### src/rtl/mux_arbiter_pkg.sv
// mux_arb_pkg: flit type codes, FSM state encoding and mux select codes shared by the arbiter slice
package mux_arb_pkg;
  localparam int DATAW = 66;
  localparam int TYPEW = 2;
  localparam int TIMEOUT = 64;
  typedef logic [TYPEW-1:0] flit_type_t;
  localparam flit_type_t TYPE_NONE = 2'd0;
  localparam flit_type_t TYPE_HEAD = 2'd1;
  localparam flit_type_t TYPE_DATA = 2'd2;
  localparam flit_type_t TYPE_TAIL = 2'd3;
  localparam logic [1:0] IDLE = 2'd0;
  localparam logic [1:0] LOCK0 = 2'd1;
  localparam logic [1:0] LOCK1 = 2'd2;
  localparam logic [1:0] SEL_NONE = 2'b00;
  localparam logic [1:0] SEL_P0 = 2'b01;
  localparam logic [1:0] SEL_P1 = 2'b10;
endpackage

### src/rtl/mux_arbiter_if.sv
// mux_arbiter_if: input-port flit status, downstream ready and arbiter select/grant/error outputs
interface mux_arbiter_if;
  import mux_arb_pkg::*;
  logic ivalid_0;
  flit_type_t itype_0;
  logic ivalid_1;
  flit_type_t itype_1;
  logic ordy;
  logic [1:0] sel;
  logic grant_0;
  logic grant_1;
  logic err;
  modport master (
    output ivalid_0, itype_0, ivalid_1, itype_1, ordy,
    input sel, grant_0, grant_1, err
  );
  modport slave (
    input ivalid_0, itype_0, ivalid_1, itype_1, ordy,
    output sel, grant_0, grant_1, err
  );
endinterface

### src/rtl/mux_arbiter_rr_pick2.sv
// rr_pick2: combinational 2-request round-robin picker; ptr selects the preferred request on contention
module rr_pick2 (
  input  logic [1:0] req_i,
  input  logic       ptr_i,
  output logic [1:0] gnt_o
);
  assign gnt_o[0] = req_i[0] && (!req_i[1] || !ptr_i);
  assign gnt_o[1] = req_i[1] && (!req_i[0] || ptr_i);
endmodule

### src/rtl/mux_arbiter.sv
// mux_arbiter: packet-level 2:1 round-robin arbiter; define MUX_ARB_TIMEOUT_EN to force release of an idle lock
module mux_arbiter
  import mux_arb_pkg::*;
(
  input logic clk,
  input logic rst,
  mux_arbiter_if.slave bus
);
  logic [1:0] state_q, state_d, req, pick;
  logic rr_ptr_q, rr_ptr_d, err_q, err_d, hd_q, hd_d;
  logic lk0, lk1, g0, g1, gv, tail, to;
  flit_type_t gt;
  assign req = {bus.ivalid_1 && bus.itype_1 == TYPE_HEAD, bus.ivalid_0 && bus.itype_0 == TYPE_HEAD};
  rr_pick2 u_pick (.req_i(req), .ptr_i(rr_ptr_q), .gnt_o(pick));
  assign lk0 = state_q == LOCK0;
  assign lk1 = state_q == LOCK1;
  assign g0 = lk0 && bus.ivalid_0 && bus.ordy;
  assign g1 = lk1 && bus.ivalid_1 && bus.ordy;
  assign gv = g0 || g1;
  assign gt = lk1 ? bus.itype_1 : bus.itype_0;
  assign tail = gv && gt == TYPE_TAIL;
`ifdef MUX_ARB_TIMEOUT_EN
  logic [7:0] cnt_q;
  logic stall;
  assign stall = (lk0 && !bus.ivalid_0) || (lk1 && !bus.ivalid_1);
  assign to = stall && cnt_q == 8'(TIMEOUT - 1);
  always_ff @(posedge clk)
    if (rst) cnt_q <= '0;
    else cnt_q <= (gv || state_d != state_q) ? '0 : stall ? cnt_q + 8'd1 : cnt_q;
`else
  assign to = 1'b0;
`endif
  // hd_q marks that the locked packet's HEAD was consumed, so a later HEAD is a protocol error
  always_comb begin
    state_d = state_q;
    rr_ptr_d = rr_ptr_q;
    hd_d = hd_q || gv;
    err_d = 1'b0;
    if (state_q == IDLE) begin
      state_d = pick[0] ? LOCK0 : pick[1] ? LOCK1 : IDLE;
      hd_d = 1'b0;
      err_d = (bus.ivalid_0 && bus.itype_0 != TYPE_HEAD) || (bus.ivalid_1 && bus.itype_1 != TYPE_HEAD);
    end else if (lk0 || lk1) begin
      err_d = (gv && ((gt == TYPE_HEAD && hd_q) || gt == TYPE_NONE)) || to;
      state_d = (tail || to) ? IDLE : state_q;
      rr_ptr_d = (tail || to) ? lk0 : rr_ptr_q;
    end else begin
      state_d = IDLE;
    end
  end
  always_ff @(posedge clk)
    if (rst) begin
      state_q <= IDLE;
      rr_ptr_q <= 1'b0;
      err_q <= 1'b0;
      hd_q <= 1'b0;
    end else begin
      state_q <= state_d;
      rr_ptr_q <= rr_ptr_d;
      err_q <= err_d;
      hd_q <= hd_d;
    end
  assign bus.sel = lk0 ? SEL_P0 : lk1 ? SEL_P1 : SEL_NONE;
  assign bus.grant_0 = g0;
  assign bus.grant_1 = g1;
  assign bus.err = err_q;
endmodule

### src/flat_wrapper.sv
// flat-port wrapper written by rule: the top's interface ports become plain ports
module mux_arbiter_flat import mux_arb_pkg::*;
  (clk, rst, bus_ivalid_0, bus_itype_0, bus_ivalid_1, bus_itype_1, bus_ordy, bus_sel, bus_grant_0, bus_grant_1, bus_err);
  mux_arbiter_if bus_i ();
  input logic clk;
  input logic rst;
  input wire logic [$bits(bus_i.ivalid_0)-1:0] bus_ivalid_0;
  input wire logic [$bits(bus_i.itype_0)-1:0] bus_itype_0;
  input wire logic [$bits(bus_i.ivalid_1)-1:0] bus_ivalid_1;
  input wire logic [$bits(bus_i.itype_1)-1:0] bus_itype_1;
  input wire logic [$bits(bus_i.ordy)-1:0] bus_ordy;
  output wire logic [$bits(bus_i.sel)-1:0] bus_sel;
  output wire logic [$bits(bus_i.grant_0)-1:0] bus_grant_0;
  output wire logic [$bits(bus_i.grant_1)-1:0] bus_grant_1;
  output wire logic [$bits(bus_i.err)-1:0] bus_err;
  assign bus_i.ivalid_0 = bus_ivalid_0;
  assign bus_i.itype_0 = bus_itype_0;
  assign bus_i.ivalid_1 = bus_ivalid_1;
  assign bus_i.itype_1 = bus_itype_1;
  assign bus_i.ordy = bus_ordy;
  assign bus_sel = bus_i.sel;
  assign bus_grant_0 = bus_i.grant_0;
  assign bus_grant_1 = bus_i.grant_1;
  assign bus_err = bus_i.err;
  mux_arbiter u_core (.clk(clk), .rst(rst), .bus(bus_i));
endmodule
### config.mk
export PLATFORM = ihp-sg13g2
export DESIGN_NAME = mux_arbiter_flat
export DESIGN_NICKNAME = d
export VERILOG_FILES = /design/src/rtl/mux_arbiter_pkg.sv /design/src/rtl/mux_arbiter_if.sv /design/src/rtl/mux_arbiter_rr_pick2.sv /design/src/rtl/mux_arbiter.sv /design/src/flat_wrapper.sv
export SDC_FILE = /design/constraint.sdc
export NUM_CORES = 1
export LEC_CHECK = 0
export ABC_CLOCK_PERIOD_IN_PS = 1200
export BUFFER_PORTS_ARGS = -buffer_cell sg13g2_buf_1
export CORE_AREA = 18 18 81 84
export DETAILED_ROUTE_END_ITERATION = 16
export DIE_AREA = 0 0 99 102
export GPL_TIMING_DRIVEN = 0
export HOLD_SLACK_MARGIN = 0.12
export SYNTH_ARGS = -nofsm -noshare
export SYNTH_HDL_FRONTEND = slang
export SYNTH_SLANG_ARGS = --single-unit
### constraint.sdc
create_clock -name clk -period 1.2 [get_ports clk]
set_input_delay 0.06 -clock clk [delete_from_list [all_inputs] [get_ports clk]]
set_output_delay 0.06 -clock clk [all_outputs]
set_load 0.005 [all_outputs]
==> impl_metrics.toml, run 1 <==
[run_status]
outcome = "finished, final reports clean"

[clock_tree]
cts.sinks = 5
postCtsHoldBufs = 0
cts_max_level = 1
clock_latency_ns = 0.14
cts_tree = "done"
cts_buffers = 3
cts_root_buffer = "buf_2"
clock_path_buffers = 2
clk_pin_slew_ns = 0.03

[sta]
worst_pin_slew_ns = 0.141
clock.fmax_ghz = 0.945
rsz0062_at_grt = "no"
drv_fanout = 0
setup_tns_ns = 0
fin_skew_ns = 0.00149
period_needed_ns = 1.06
final.setup.worst_slack_ns = 0.142
maxSlewHeadroom_pct = 94.4
maxSlewViolCount = 0
min_period_over_period_pct = 88.2
hold_ws_ns = 0.149
setup_viol = 0
hold_viol_final = 0

[routing]
initialDrtViolationCount = 12
ant_nets = 0
vias = 380
firstDrtPassIters = 2
routed_wl_um = 1390
drc = 0
vias_per_cell = 5.43
wire_per_inst_um = 19.9

[run]
max_cap_viol_count = 0

[critical_path]
cpMaxStageDelayCell = "dfrbpq_1"
path_delay_family = "simple AND/OR/NAND/NOR gates"
path_max_fanout = 6
crit_type = "flip-flop to flip-flop"
critical_path_buf_inv_count = 2
critPathCaptureType = "flip-flop"
crit_start = "u_core.state_q[0]$_SDFFE_PP0P_"
cp-start-kind = "flip-flop"
crit_arrival_ns = 1.08
rrSetupSlack_ns = 0.14
cp.required_ns = 1.22
path_cells = "nand2b_2 -> inv_4 -> nand3_1 -> a221oi_1 -> buf_2 -> mux2_1"
slowest_delay_ns = 0.21
timing.rr.start = "u_core.state_q[0]$_SDFFE_PP0P_"

[layout]
multi_input_area_um2 = 376
seq_area_um2 = 245
nets = 80
layout_common_cells = "15 x buf_1, 6 x nor2b_1"
area_growth_pct = 26.2
fin_util_pct = 20.7
final_common_cell = "buf_1"
final_cells = 70
final_area_um2 = 829
layout-drive-gt1-share_pct = 8.57
fill_cells = 307
antenna_cells = 0

[placed_design]
io_buffer_count = 13
place_area_um2 = 780
dp_hpwl_um = 1180
dp.cells = 64
dp_slack_ns = 0.100
gp_congestion = 0.460

[synth]
ys.flop_type = "dfrbpq_1"
ys_warn_count = 1
synth.avg_cell_area_um2 = 14.0
synthCells = 47
netlist_area_um2 = 657
netlist-cell-type-count = 21
yosysSeqAreaShare_pct = 37.3
synth-seq-cells = 5

[power_and_ir_drop]
p_seq_share_pct = 63.0
peakVddDrop_mv = 1.95
p_total_mw = 0.377
total_leakage_power_nw = 196
pwr-share-comb_pct = 13.4
switching_share_pct = 18.2
power.density_mw_per_mm2 = 455
power.internal_mw = 0.309
p_sw_mw = 0.0685
clkPwrFrac_pct = 23.6

[global_route]
grt_pass1_wl_um = 2480
antenna_found_initial = 0
grt_pass1_vias = 409
grtUsageTotal_pct = 2.27
grt_max_degree = 8
overflow = 0

[min_path]
holdCritPathClass = "primary input to flip-flop"
hp-start = "rst"

[floorplanning]
tap_cells = 0
dieHeight_um = 102
initial_core_util_pct = 16.4
die_w_um = 99
row_count = 17
dieArea_mm2 = 0.0101
coreArea_mm2 = 0.00401
ios = 14
-- worst paths after layout --
kind	end	depth (start not counted)
hold / removal	u_core.bus.err$_SDFF_PP0_	2
hold reg to reg	u_core.hd_q$_SDFF_PP0_	2
setup / recovery	u_core.rr_ptr_q$_SDFFE_PP0P_	6
setup reg to reg	u_core.rr_ptr_q$_SDFFE_PP0P_	6
-- state kept, by name, summed over array words and instances (netlist names) --
| register | flops |
|---|---|
| u_core.hd_q | 1 |
| u_core.state_q | 2 |
| u_core.rr_ptr_q | 1 |
| u_core.bus.err | 1 |
-- worst reg2reg max path, delay by kind of cell (launching register included) --
kind	cells	stage delay, ns
buffers and inverters	2	0.18
AO/OA/AOI/OAI	1	0.16
AND/OR/NAND/NOR	2	0.23
flip-flops	1	0.21
multiplexers	1	0.16
-- logic make-up after synthesis --
kind of cell | share of synthesized area (%)
other | 1.11
multiplexers | 2.76
buffers and inverters | 4.42
AND/OR/NAND/NOR | 40.9
AO/OA/AOI/OAI | 13.5
flip-flops | 37.3
-- routing by layer --
metal	track usage [%]	share of wire (%)	wire, um
Metal5	0	0	0
Metal2	5.83	56	777
Metal3	3.49	44	610
Metal4	0	0.072	1
-- Yosys cell counts (all sizes together) (2+ instances only) --
master	n	area share (%)
dfrbpq	5	37
nor3	2	2.8
nand3b	2	3.9
and3	2	3.9
o21ai	5	6.9
nand2b	6	9.1
nor2b	6	8.3
inv	3	3.3
nand4	2	3.3
nor2	2	2.2
nand3	3	4.1
a21oi	2	2.8
-- power by group through the flow --
stage | Sequential (mW) | Clock, mW | Combinational (mW)
2_1_floorplan | 0.239 | 0 | 0.0290
3_3_place_gp | 0.240 | 0 | 0.0492
3_5_place_dp | 0.240 | 0 | 0.0498
4_1_cts | 0.238 | 0.0939 | 0.0503
5_1_grt | 0.238 | 0.108 | 0.0576
6_report | 0.238 | 0.0892 | 0.0504
-- timing repair --
| action | CTS | global route |
|---|---|---|
| hold endpoints to repair | 0 | 0 |
| gates resized for setup | 0 | 0 |
| endpoints found under the setup margin | 0 | 1 |
| setup buffers | 0 | 2 |
-- cell type report --
type                    count  share of cell area (%)
plain buffers               1                   0.875
clock buffers               3                    3.28
clock inverters             1                   0.656
inverters                   3                    2.63
multi-input cells          37                    45.3
flip-flops and latches      5                    29.5
tie cells                   5                    4.38
repair buffers             15                    13.3
No activity file was read; power rests on OpenSTA's default activity.
==> inputs of run 2 (changes only) <==
Settings changed: ABC_CLOCK_PERIOD_IN_PS 1200 to not set, SYNTH_HIERARCHICAL set to 1.
==> run 2 against run 1 <==
Compared with the run above:
- global-route usage is 0.24 points lower
- clock-buffer cell count stayed put
- maximum frequency is 1.2% higher
- synthesized cell count is 2.1% higher
- area after synthesis is 0.55% higher
- non-clock buffer count is 2 lower
==> impl_metrics.toml, run 2 <==
[run_status]
outcome = "finished, final reports clean"

[layout]
layout_common_cells = "14 x buf_1, 6 x nor2_1, 5 x and2_1, 5 x dfrbpq_1, 5 x tiehi"
final_cells = 69
layout-drive-gt1-share_pct = 10.1
top_register = "u_core/state_q"
multi_input_area_um2 = 385
antenna_cells = 0
final_common_cell = "buf_1"
largest_register_ffs = 2
area_growth_pct = 23.6
seq_area_um2 = 245
nets = 79
fill_cells = 308

[critical_path]
slowest_delay_ns = 0.24
cpMaxStageDelayCell = "dfrbpq_1"
cp.required_ns = 1.23
cp-start-kind = "flip-flop"
path_cells = "nor2b_2 -> a22oi_1 -> a21oi_2 -> mux2_1"
crit_arrival_ns = 1.07
rrSetupSlack_ns = 0.15
path_max_fanout = 7
critPathCaptureType = "flip-flop"
crit_type = "flip-flop to flip-flop"

[run]
max_cap_viol_count = 0

[routing]
ant_nets = 0
initialDrtViolationCount = 18
wl_metal2_um = 739
firstDrtPassIters = 3
routed_wl_um = 1310
vias = 360
metal3_length_um = 567
vias_per_cell = 5.22
drc = 0
dr_wl_metal4_um = 2
wire_per_inst_um = 19.0

[global_route]
grt_max_degree = 9
grt_pass1_wl_um = 2200
antenna_found_initial = 0
grt_pass1_vias = 388
grtUsageTotal_pct = 2.03
overflow = 0

[placed_design]
dp_hpwl_um = 1120
dp_slack_ns = 0.172
dp.cells = 65
io_buffer_count = 13
gp_congestion = 0.440

[sta]
drv_fanout = 0
hold_ws_ns = 0.150
period_needed_ns = 1.05
maxSlewHeadroom_pct = 93.2
final.setup.worst_slack_ns = 0.154
fin_skew_ns = 0.00303
setup_viol = 0
maxSlewViolCount = 0
worst_pin_slew_ns = 0.171
clock.fmax_ghz = 0.956
min_period_over_period_pct = 87.1
setup_tns_ns = 0
rsz0062_at_grt = "no"
hold_viol_final = 0

[synth]
netlist_area_um2 = 660
ys.flop_type = "dfrbpq_1"
synth_most_common_cell = "nor2_1"
synth_top_cell_by_area = "dfrbpq_1"
synth_area_leaders = "dfrbpq_1 37%, and2_1 6.9%, nor2_1 6.6%"
synthTopCellsByCount = "6 x nor2_1, 5 x and2_1, 5 x dfrbpq_1, 4 x nand2b_1, 4 x nor2b_1"
yosysSeqAreaShare_pct = 37.1
yosysTopAreaCellShare_pct = 37.1
netlist-cell-type-count = 21
ys_warn_count = 5
synth-seq-cells = 5
synthCells = 48
synth.avg_cell_area_um2 = 13.8

[power_and_ir_drop]
switching_share_pct = 18.2
p_seq_share_pct = 63.0
power.density_mw_per_mm2 = 462
clkPwrFrac_pct = 24.5
power.internal_mw = 0.308
p_sw_mw = 0.0686
peakVddDrop_mv = 0.711
pwr-share-comb_pct = 12.6
p_total_mw = 0.377
total_leakage_power_nw = 198

[floorplanning]
ios = 14
dieArea_mm2 = 0.0101
coreArea_mm2 = 0.00401
dieHeight_um = 102
initial_core_util_pct = 16.5
die_w_um = 99
tap_cells = 0
row_count = 17

[clock_tree]
cts_max_level = 1
cts_tree = "done"
postCtsHoldBufs = 0
clock_latency_ns = 0.14
clk_pin_slew_ns = 0.04
cts_root_buffer = "buf_2"
clock_path_buffers = 2
cts.sinks = 5
cts_setup_buffers = 0
cts_buffers = 3
cts_resized = 0

[min_path]
holdCritPathClass = "primary input to flip-flop"
run 2: cell types whose count changed after synthesis, sizes merged, moves of 2 or more:
cell	previous run	this run
and2	0	5
nor2	2	6
o21ai	5	2
and3	2	0
mux2	1	3
nand2b	6	4
nand4	2	0
run 2: worst paths after layout:
kind,startpoint,endpoint,cells after the start
max,u_core/state_q[1]$_SDFFE_PP0P_,u_core/rr_ptr_q$_SDFFE_PP0P_,4
min,rst,u_core/hd_q$_SDFF_PP0_,2
max reg2reg,u_core/state_q[1]$_SDFFE_PP0P_,u_core/rr_ptr_q$_SDFFE_PP0P_,4
min reg2reg,u_core/hd_q$_SDFF_PP0_,u_core/hd_q$_SDFF_PP0_,2
run 2: final cells by class:
| type | count | share of cell area, % |
|---|---|---|
| plain buffers | 1 | 0.889 |
| clock buffers | 3 | 3.33 |
| clock inverters | 1 | 0.667 |
| inverters | 3 | 2.00 |
| multi-input cells | 38 | 47.1 |
| flip-flops and latches | 5 | 30.0 |
| tie cells | 5 | 4.44 |
| repair buffers | 13 | 11.6 |
run 2: worst max-delay path: cells and delay by family, from the launching register on:
| kind | cells | cell delay [ns] |
|---|---|---|
| AO/OA/AOI/OAI | 2 | 0.29 |
| flip-flops | 1 | 0.24 |
| multiplexers | 1 | 0.18 |
| AND/OR/NAND/NOR | 1 | 0.22 |
run 2: power groups by stage:
stage | registers, mW | clock network (mW) | logic, mW
finish | 0.237 | 0.0922 | 0.0474
global route | 0.238 | 0.104 | 0.0538
CTS | 0.237 | 0.0959 | 0.0478
detailed placement | 0.240 | 0 | 0.0473
global placement | 0.240 | 0 | 0.0465
floorplan | 0.239 | 0 | 0.0294
run 2: routing by layer:
| layer | GRT usage, % | vias up | share of wire (%) |
|---|---|---|---|
| Metal2 | 5.17 | 158 | 56 |
| Metal5 | 0 | - | 0 |
| Metal4 | 0 | 0 | 0.15 |
| Metal1 | - | 200 | - |
| Metal3 | 3.16 | 2 | 43 |
run 2: cells by family (layout without fill, tap and decap cells):
family                 after synthesis  in the layout  synth area share, %
multiplexers                         3              3                 8.79
buffers and inverters                4             21                 3.57
other                                1              5                 1.10
AO/OA/AOI/OAI                        8              8                 12.9
flip-flops                           5              5                 37.1
AND/OR/NAND/NOR                     27             27                 36.5
run 2: through the flow:
step                area (um2)  utilization [%]
global route               816             20.4
finish                     816             20.4
detailed placement         784             19.5
floorplan                  689                -
CTS                        816             20.4
global placement           784             19.5
